<file path="config.mk">
export PLATFORM = asap7
export DESIGN_NAME = led_matrix_pwm_driver
export DESIGN_NICKNAME = d
export VERILOG_FILES = /design/src/rtl/led_matrix_pwm_driver.sv
export SDC_FILE = /design/constraint.sdc
export NUM_CORES = 1
export LEC_CHECK = 0
export BUFFER_PORTS_ARGS = -buffer_cell BUFx2_ASAP7_75t_R
export CORE_MARGIN = 3
export CORE_UTILIZATION = 63
export CORNER = BC
export CTS_CLUSTER_DIAMETER = 25
export DETAILED_ROUTE_END_ITERATION = 8
export PLACE_DENSITY = 0.81
export SLEW_MARGIN = 10
export SYNTH_ARGS = -nofsm -noshare
export SYNTH_HDL_FRONTEND = slang
export SYNTH_SLANG_ARGS = --single-unit
</file>
<file path="constraint.sdc">
# times in ps, capacitances in fF
create_clock -name CLK -period 710 [get_ports CLK]
set_input_delay 35.5 -clock CLK [delete_from_list [all_inputs] [get_ports CLK]]
set_output_delay 35.5 -clock CLK [all_outputs]
set_load 5 [all_outputs]
</file>
<file path="src/rtl/led_matrix_pwm_driver.sv">
// Per-column PWM brightness driver for an 8x8 LED matrix.
// Holds a 64-entry brightness memory, snapshots the active column into a
// shadow register, and drives one-hot columns plus PWM rows with dead-time
// blanking between columns.
module led_matrix_pwm_driver #(
    parameter int PWM_BITS    = 4,
    parameter int DEAD_CYCLES = 2
) (
    input  logic                CLK,
    input  logic                RST,
    input  logic                COL_CE,
    input  logic [2:0]          COL_SEL,
    input  logic                TICK,
    input  logic                WR_EN,
    input  logic [5:0]          WR_ADDR,
    input  logic [PWM_BITS-1:0] WR_DATA,
    output logic [7:0]          ROW_OUT,
    output logic [7:0]          COL_OUT,
    output logic                FRAME_SYNC
);

    typedef enum logic [2:0] {
        S_IDLE,
        S_BLANK,
        S_LOAD,
        S_DRIVE,
        S_HOLD
    } state_t;

    localparam logic [PWM_BITS-1:0] PWM_MAX   = '1;
    // Only reached when DEAD_CYCLES > 0; with 0 the FSM skips BLANK entirely.
    localparam logic [3:0]          DEAD_LAST = 4'(DEAD_CYCLES - 1);

    state_t              state_q, state_d;
    logic [2:0]          col_q, col_d;
    logic [3:0]          dead_q, dead_d;
    logic [PWM_BITS-1:0] pwm_q, pwm_d;
    logic [PWM_BITS-1:0] mem_q    [64];
    logic [PWM_BITS-1:0] shadow_q [8];
    logic [7:0]          row_q, row_d;
    logic [7:0]          colo_q, colo_d;
    logic                fsync_q, fsync_d;

    // Brightness memory: writes land in any state; reads see the pre-write value.
    always_ff @(posedge CLK or posedge RST) begin
        if (RST) begin
            for (int i = 0; i < 64; i++) mem_q[i] <= '0;
        end else if (WR_EN) begin
            mem_q[WR_ADDR] <= WR_DATA;
        end
    end

    // Shadow snapshot of the active column, taken only in LOAD so brightness
    // stays constant for a whole column slot.
    always_ff @(posedge CLK or posedge RST) begin
        if (RST) begin
            for (int r = 0; r < 8; r++) shadow_q[r] <= '0;
        end else if (state_q == S_LOAD) begin
            for (int r = 0; r < 8; r++) shadow_q[r] <= mem_q[{col_q, 3'(r)}];
        end
    end

    // Control state registers.
    always_ff @(posedge CLK or posedge RST) begin
        if (RST) begin
            state_q <= S_IDLE;
            col_q   <= '0;
            dead_q  <= '0;
            pwm_q   <= '0;
        end else begin
            state_q <= state_d;
            col_q   <= col_d;
            dead_q  <= dead_d;
            pwm_q   <= pwm_d;
        end
    end

    // Next-state logic; a column strobe overrides everything and restarts blanking.
    always_comb begin
        state_d = state_q;
        col_d   = col_q;
        dead_d  = dead_q;
        pwm_d   = pwm_q;
        unique case (state_q)
            S_IDLE: ;
            S_BLANK: begin
                if (dead_q == DEAD_LAST) state_d = S_LOAD;
                else                     dead_d  = dead_q + 4'd1;
            end
            S_LOAD: begin
                pwm_d   = '0;
                state_d = S_DRIVE;
            end
            S_DRIVE: begin
                if (TICK) begin
                    if (pwm_q == PWM_MAX) begin
                        pwm_d   = '0;
                        state_d = S_HOLD;
                    end else begin
                        pwm_d = pwm_q + 1'b1;
                    end
                end
            end
            S_HOLD: ;
            default: state_d = S_IDLE;
        endcase
        if (COL_CE) begin
            col_d   = COL_SEL;
            dead_d  = '0;
            state_d = (DEAD_CYCLES == 0) ? S_LOAD : S_BLANK;
        end
    end

    // Output decode; a column strobe blanks outputs on the very next edge.
    always_comb begin
        row_d   = '0;
        colo_d  = '0;
        fsync_d = COL_CE && (COL_SEL == 3'd0);
        if (state_q == S_DRIVE && !COL_CE) begin
            colo_d = 8'd1 << col_q;
            for (int r = 0; r < 8; r++) row_d[r] = (pwm_q < shadow_q[r]);
        end
    end

    // Registered outputs, cleared immediately on reset.
    always_ff @(posedge CLK or posedge RST) begin
        if (RST) begin
            row_q   <= '0;
            colo_q  <= '0;
            fsync_q <= 1'b0;
        end else begin
            row_q   <= row_d;
            colo_q  <= colo_d;
            fsync_q <= fsync_d;
        end
    end

    assign ROW_OUT    = row_q;
    assign COL_OUT    = colo_q;
    assign FRAME_SYNC = fsync_q;

endmodule

</file>
==> results of run 1 <==
-- worst max-delay path: cells and delay by family, from the launching register on --
kind	cells	cell delay, ps
compound gates	1	28
flops	1	120
simple gates	3	189
-- state kept, by name (all words and copies together), names as in the netlist --
register	count
mem_q	256
shadow_q	32
COL_OUT	8
ROW_OUT	8
dead_q	4
pwm_q	4
col_q	3
state_q	3
FRAME_SYNC	1
-- where the power goes --
part / switching (W) / internal, W / leakage [nW] / total [W]
combinational: 0.000266 / 0.000281 / 82.2 / 0.000547
clock: 0.000237 / 0.000324 / 7.82 / 0.000561
sequential: 0.000105 / 0.000778 / 39.1 / 0.000883
total: 0.000607 / 0.00138 / 129 / 0.00199
-- worst max path at each step --
stage / slack [ps] / endpoint / depth (start not counted)
after floorplan: 65 / COL_OUT[0]$_DFF_PP0_ / 1
after global placement: 347 / shadow_q[28]$_DFFE_PP0P_ / 5
after detailed placement: 349 / shadow_q[28]$_DFFE_PP0P_ / 5
after CTS: 342 / shadow_q[1]$_DFFE_PP0P_ / 5
after global routing: 322 / shadow_q[25]$_DFFE_PP0P_ / 5
final: 324 / shadow_q[26]$_DFFE_PP0P_ / 4
-- cell type report --
cell class                      count  area, um2  area share [%]
Multi-Input combinational cell   1021      102.3           39.21
Sequential cell                   319      120.9           46.37
Timing Repair Buffer               59      4.593           1.761
Clock buffer                       58      9.098           3.489
Tap cell                          142      4.141           1.588
Tie cell                          319      13.95           5.351
Inverter                          129      5.730           2.197
Clock inverter                      1    0.07290         0.02795
-- placed cells by master (no fill, tap or decap) --
cell,instances
NAND2x2,4
NOR2x1,25
AO31x2,1
AND3x2,1
AOI21x1,10
BUFx2,60
TIEHIx1,319
NAND2x1,310
AO21x1,85
OA22x2,10
OR3x1,33
AOI211x1,2
AND2x2,20
OA211x2,82
AND5x1,2
AND4x1,11
OR4x1,60
AND4x2,1
AO221x1,1
MAJx2,8
DFFASRHQNx1,319
BUFx4,5
AO32x1,1
INVx3,3
OR2x2,10
INVx1,125
BUFx6f,3
OAI21x1,10
XNOR2x2,2
OA21x2,261
BUFx8,40
OAI22x1,56
AO22x1,1
AND3x1,14
INVx2,2
BUFx3,5
BUFx12,4
-- metal layers --
| metal | wire (um) | part of all wire [%] | GRT usage, % | vias up |
|---|---|---|---|---|
| M1 | - | - | - | 5693 |
| M2 | 1721 | 32 | 23.05 | 9209 |
| M3 | 2665 | 50 | 19.97 | 1489 |
| M4 | 868 | 16 | 2.695 | 115 |
| M5 | 110 | 2.0 | 1.608 | 0 |
| M6 | 0 | 0 | 0 | 0 |
| M7 | 0 | 0 | 0 | - |
-- stage by stage --
step	hold slack [ps]	total power, W	setup WS (ps)	cells
CTS	0.9711	0.001982	342.2	2046
detailed placement	39.93	0.001429	348.7	1972
global route	1.302	0.002038	321.8	2048
finish	5.549	0.001990	324.1	2048
floorplan	30.08	0.001390	64.54	1913
global placement	39.50	0.001421	347.1	1972
-- kinds of logic after synthesis --
family,count (synthesis),share of synthesized area (%)
and+or+nand+nor,491,18.54
DFF,319,50.59
other,1,0.01830
AOI/OAI and AO/OA,520,23.66
adders and majority gates,8,0.4391
xor gates and xnor gates,2,0.1342
buffers and inverters,254,6.617
==> results.yml, run 1 <==
cells_and_area:
  drive_above_1_share_pct: 27.39
  fin_area_um2: 260.8
  final_core_util_pct: 69.98
  nFillCells: 1834
  areaGrowthSynthToFinish_pct: 9.087
  nets: 1904
  antennaDiodeCount: 0
floorplan:
  coreArea_um2: 372.7
  num_rows: 71
  die_h_um: 25.48
  fp.dieW_um: 25.48
  ioPinCount: 35
  die_area_um2: 649.2
  start_util_pct: 64.15
clocking:
  cts_inserted_buffers: 37
  clk_latency_ps: 73
  clock-root-buffer: "BUFx4"
  clockBufferDepth: 3
  cts_hold_buf: 15
  path_clk_slew_ps: 12
  cts.sinks: 319
  post_cts_resized: 0
  h-tree-depth: 2
  cts_setup_buffers: 0
  cts_tree: "built"
power_and_ir_drop:
  power_leakage_nw: 129.1
  powerDensity_nw_per_um2: 7632
  ir_drop_mv: 2.159
yosys:
  async_flop_share_pct: 100.0
  ys_types: 36
  syn_area_per_cell_um2: 0.1499
  ys_seq_area_share_pct: 50.59
  yosysMostFrequentCell: "DFFASRHQNx1"
  synthFlopType: "DFFASRHQNx1"
  synth-seq-cells: 319
  synth_area_leader_cell: "DFFASRHQNx1"
  yosysTopAreaCellShare_pct: 50.59
  mappedNetlistArea_um2: 239.1
  synthesis.instances: 1595
  synth_common_cells: "319 x DFFASRHQNx1, 310 x NAND2x1, 261 x OA21x2, 126 x INVx1, 96 x BUFx2"
  yosysWarnings: 1
  synth_area_leaders: "DFFASRHQNx1 51%, NAND2x1 11%, OA21x2 11%"
drt:
  vias_per_cell: 8.060
  drc_errors: 0
  antenna_left: 0
  wl_um: 5366
  drtPass1Iterations: 4
  wire_per_inst_um: 2.620
  vias: 16510
  drt_iter0_drc: 635
setup_path:
  ff2ff_path_depth: 4
  r2r_setup_slack_ps: 324
  crit_path_start_kind: "flop"
  slowest_stage: "NAND2x2"
  cp-startpoint: "col_q[0]$_DFFE_PP0P_"
  cpPeakStageDelay_ps: 137
  crit_type: "reg -> reg"
  crit_chain: "NAND2x2, NOR2x1, OR4x1, OA211x2"
  critPathRequiredTime_ps: 776
  r2r_start: "col_q[0]$_DFFE_PP0P_"
  r2r-end: "shadow_q[26]$_DFFE_PP0P_"
  cp_max_fo: 42
  cp_data_arrival_time_ps: 451
  end_kind: "flop"
sta:
  tightest_slew_ps: 265.8
  fin_crit_ps: 385.9
  fmax_mhz: 2591
  finalSetupViolCount: 0
  maxSlewViolCount: 0
  finClkSkew_ps: 4.919
  finalCritPeriodShare_pct: 54.35
  rsz0062_at_grt: "no"
  totalNegativeSetupSlack_ps: 0
  max_slew_margin_pct: 16.95
  hold_viol: 0
hold_path:
  hp-start: "TICK"
  min_delay_path_depth: 4
  min_to: "pwm_q[3]$_DFFE_PP0P_"
  hold_class: "in -> reg"
place:
  io_buffers: 34
  detailed_place_hpwl_um: 3179
  gp_congestion: 0.5769
  post_dp_cell_area_um2: 250.4
global_routing:
  grt_start_max_net_pins: 94
  overflow: 0
  grt_first_pass_wirelength_um: 8137
  grt_pass1_vias: 14360
  grtUsageTotal_pct: 9.718
run_status:
  status: "completed"
flow_run:
  maxCapViolCount: 0
No activity file was read; power rests on OpenSTA's default activity.
==> run 2: changes to the inputs <==
- CORE_UTILIZATION: 63 -> 57
- PLACE_DENSITY: 0.81 -> 0.78
- clock period: 710 -> 320 ps (I/O delays scaled with it)
==> run 2 against run 1 <==
  * Critical path depth up 2
  * Setup slack worse by 260 ps
  * Power is 130% higher
  * Utilization decreased by 4.4 points
  * Maximum frequency rose by 51%
  * Final cell count increased by 3.3%
  * Die area rose by 8.0%
  * Flip-flop and latch count unchanged
  * Hold slack gained 0.74 ps
  * Combinational power increased by 130%
  * Sequential power grew 120%
  * Critical endpoint is now shadow_q[27]$_DFFE_PP0P_
==> results.yml, run 2 (synthesized netlist as in run 1, its figures left out) <==
cells_and_area:
  areaGrowthSynthToFinish_pct: 11.80
  reg.largest.list: "mem_q (256), shadow_q (32)"
  antennaDiodeCount: 0
  final_cells: 2115
  mostFrequentLayoutCells: "319 x DFFASRHQNx1, 319 x TIEHIx1, 310 x NAND2x1"
  drive_above_1_share_pct: 29.64
  largest_reg_flops: 256
  top_register: "mem_q"
  nets: 1957
  final_core_util_pct: 65.53
  nFillCells: 2047
  fin_area_um2: 267.3
drt:
  antenna_left: 0
  vias_per_cell: 7.896
  drtPass1Iterations: 4
  wl_um: 5496
  drt_iter0_drc: 453
  wire_per_inst_um: 2.599
  vias: 16700
  drc_errors: 0
sta:
  fin_crit_ps: 254.8
  fmax_mhz: 3925
  rsz0062_at_grt: "no"
  finalCritPeriodShare_pct: 79.62
  finClkSkew_ps: 5.220
  max_slew_margin_pct: 23.35
  hold_viol: 0
  totalNegativeSetupSlack_ps: 0
  maxSlewViolCount: 0
  tightest_slew_ps: 245.3
  finalSetupViolCount: 0
floorplan:
  num_rows: 74
  ioPinCount: 35
  coreArea_um2: 407.8
  start_util_pct: 58.62
  fp.dieW_um: 26.48
  die_area_um2: 701.1
  die_h_um: 26.48
setup_path:
  critPathRequiredTime_ps: 389
  cp_max_fo: 52
  end_kind: "flop"
  crit_path_start_kind: "flop"
  crit_type: "reg -> reg"
  r2r_start: "col_q[1]$_DFFE_PP0P_"
  ff2ff_path_depth: 6
  r2r_setup_slack_ps: 65
  r2r-end: "shadow_q[27]$_DFFE_PP0P_"
  cp_data_arrival_time_ps: 323
global_routing:
  grt_first_pass_wirelength_um: 8336
  grt_start_max_net_pins: 74
  grtUsageTotal_pct: 9.192
  overflow: 0
  grt_pass1_vias: 14740
clocking:
  clock-root-buffer: "BUFx4"
  cts.sinks: 319
  cts_tree: "built"
  h-tree-depth: 2
  cts_inserted_buffers: 38
  post_cts_resized: 0
  path_clk_slew_ps: 13
  clockBufferDepth: 3
  clk_latency_ps: 76
place:
  io_buffers: 34
  gp_congestion: 0.5738
  dpl.cell_count: 2008
  detailed_place_hpwl_um: 3399
  post_dp_cell_area_um2: 254.0
hold_path:
  min_to: "col_q[0]$_DFFE_PP0P_"
  hold_class: "in -> reg"
  hp-start: "COL_SEL[0]"
  min_delay_path_depth: 6
power_and_ir_drop:
  ir_drop_mv: 5.996
  power_leakage_nw: 134.5
  powerDensity_nw_per_um2: 17010
  power.total_w: 0.004545
flow_run:
  maxCapViolCount: 0
run_status:
  status: "completed"
run 2: cell types whose count changed in the layout (fill, tap and decap cells not counted), sizes merged:
cell / previous run / this run
BUF: 117 / 178
run 2: layout make-up:
type                    instances  area [um2]  share of cell area (%)
multi-input cells            1021       102.3                   38.26
flip-flops and latches        319       120.9                   45.25
well taps                     148       4.316                   1.615
clock inverters                 1      0.1021                 0.03819
repair buffers                111       9.579                   3.584
inverters                     129       5.774                   2.160
clock buffers                  67       10.35                   3.873
tie cells                     319       13.95                   5.221
run 2: per-layer routing:
layer	wire, um	track usage [%]
M2	1811	21.46
M3	2771	19.37
M4	790	1.955
M5	122	1.769
M6	0	0
M7	0	0
run 2: worst max path at each step:
stage	start	to	cells past startpoint
after floorplan	RST	COL_OUT[0]$_DFF_PP0_	1
after global placement	col_q[1]$_DFFE_PP0P_	shadow_q[5]$_DFFE_PP0P_	7
after detailed placement	col_q[1]$_DFFE_PP0P_	shadow_q[5]$_DFFE_PP0P_	7
after CTS	col_q[1]$_DFFE_PP0P_	shadow_q[27]$_DFFE_PP0P_	6
after global routing	col_q[1]$_DFFE_PP0P_	shadow_q[27]$_DFFE_PP0P_	6
final	col_q[1]$_DFFE_PP0P_	shadow_q[27]$_DFFE_PP0P_	6
run 2: stage by stage:
stage                     worst slack [ps]  hold WS, ps
after CTS                            72.05       0.6244
after global routing                 63.42        2.677
after global placement               75.57        27.91
after detailed placement             76.10        27.98
final                                65.20        6.287
after floorplan                      2.752        10.58
run 2: worst max-delay path, cell delays in order, from the launching register on:
cell and delay (ps):
DFFASRHQNx1 73, BUFx6f 39, BUFx3 32, NAND2x1 8, OA211x2 26, OR4x1 26, OA211x2 28
run 2: what timing repair did:
| action | CTS | global route |
|---|---|---|
| hold endpoints to repair | 212 | 2 |
| hold buffers | 37 | 2 |
| setup buffers | 0 | 0 |
run 2: power breakdown:
group          leakage [nW]  internal (W)  switching, W
Sequential             39.1       0.00172      0.000211
Clock                  8.88      0.000812      0.000546
Combinational          86.5      0.000634      0.000618
Total                   134       0.00317       0.00137
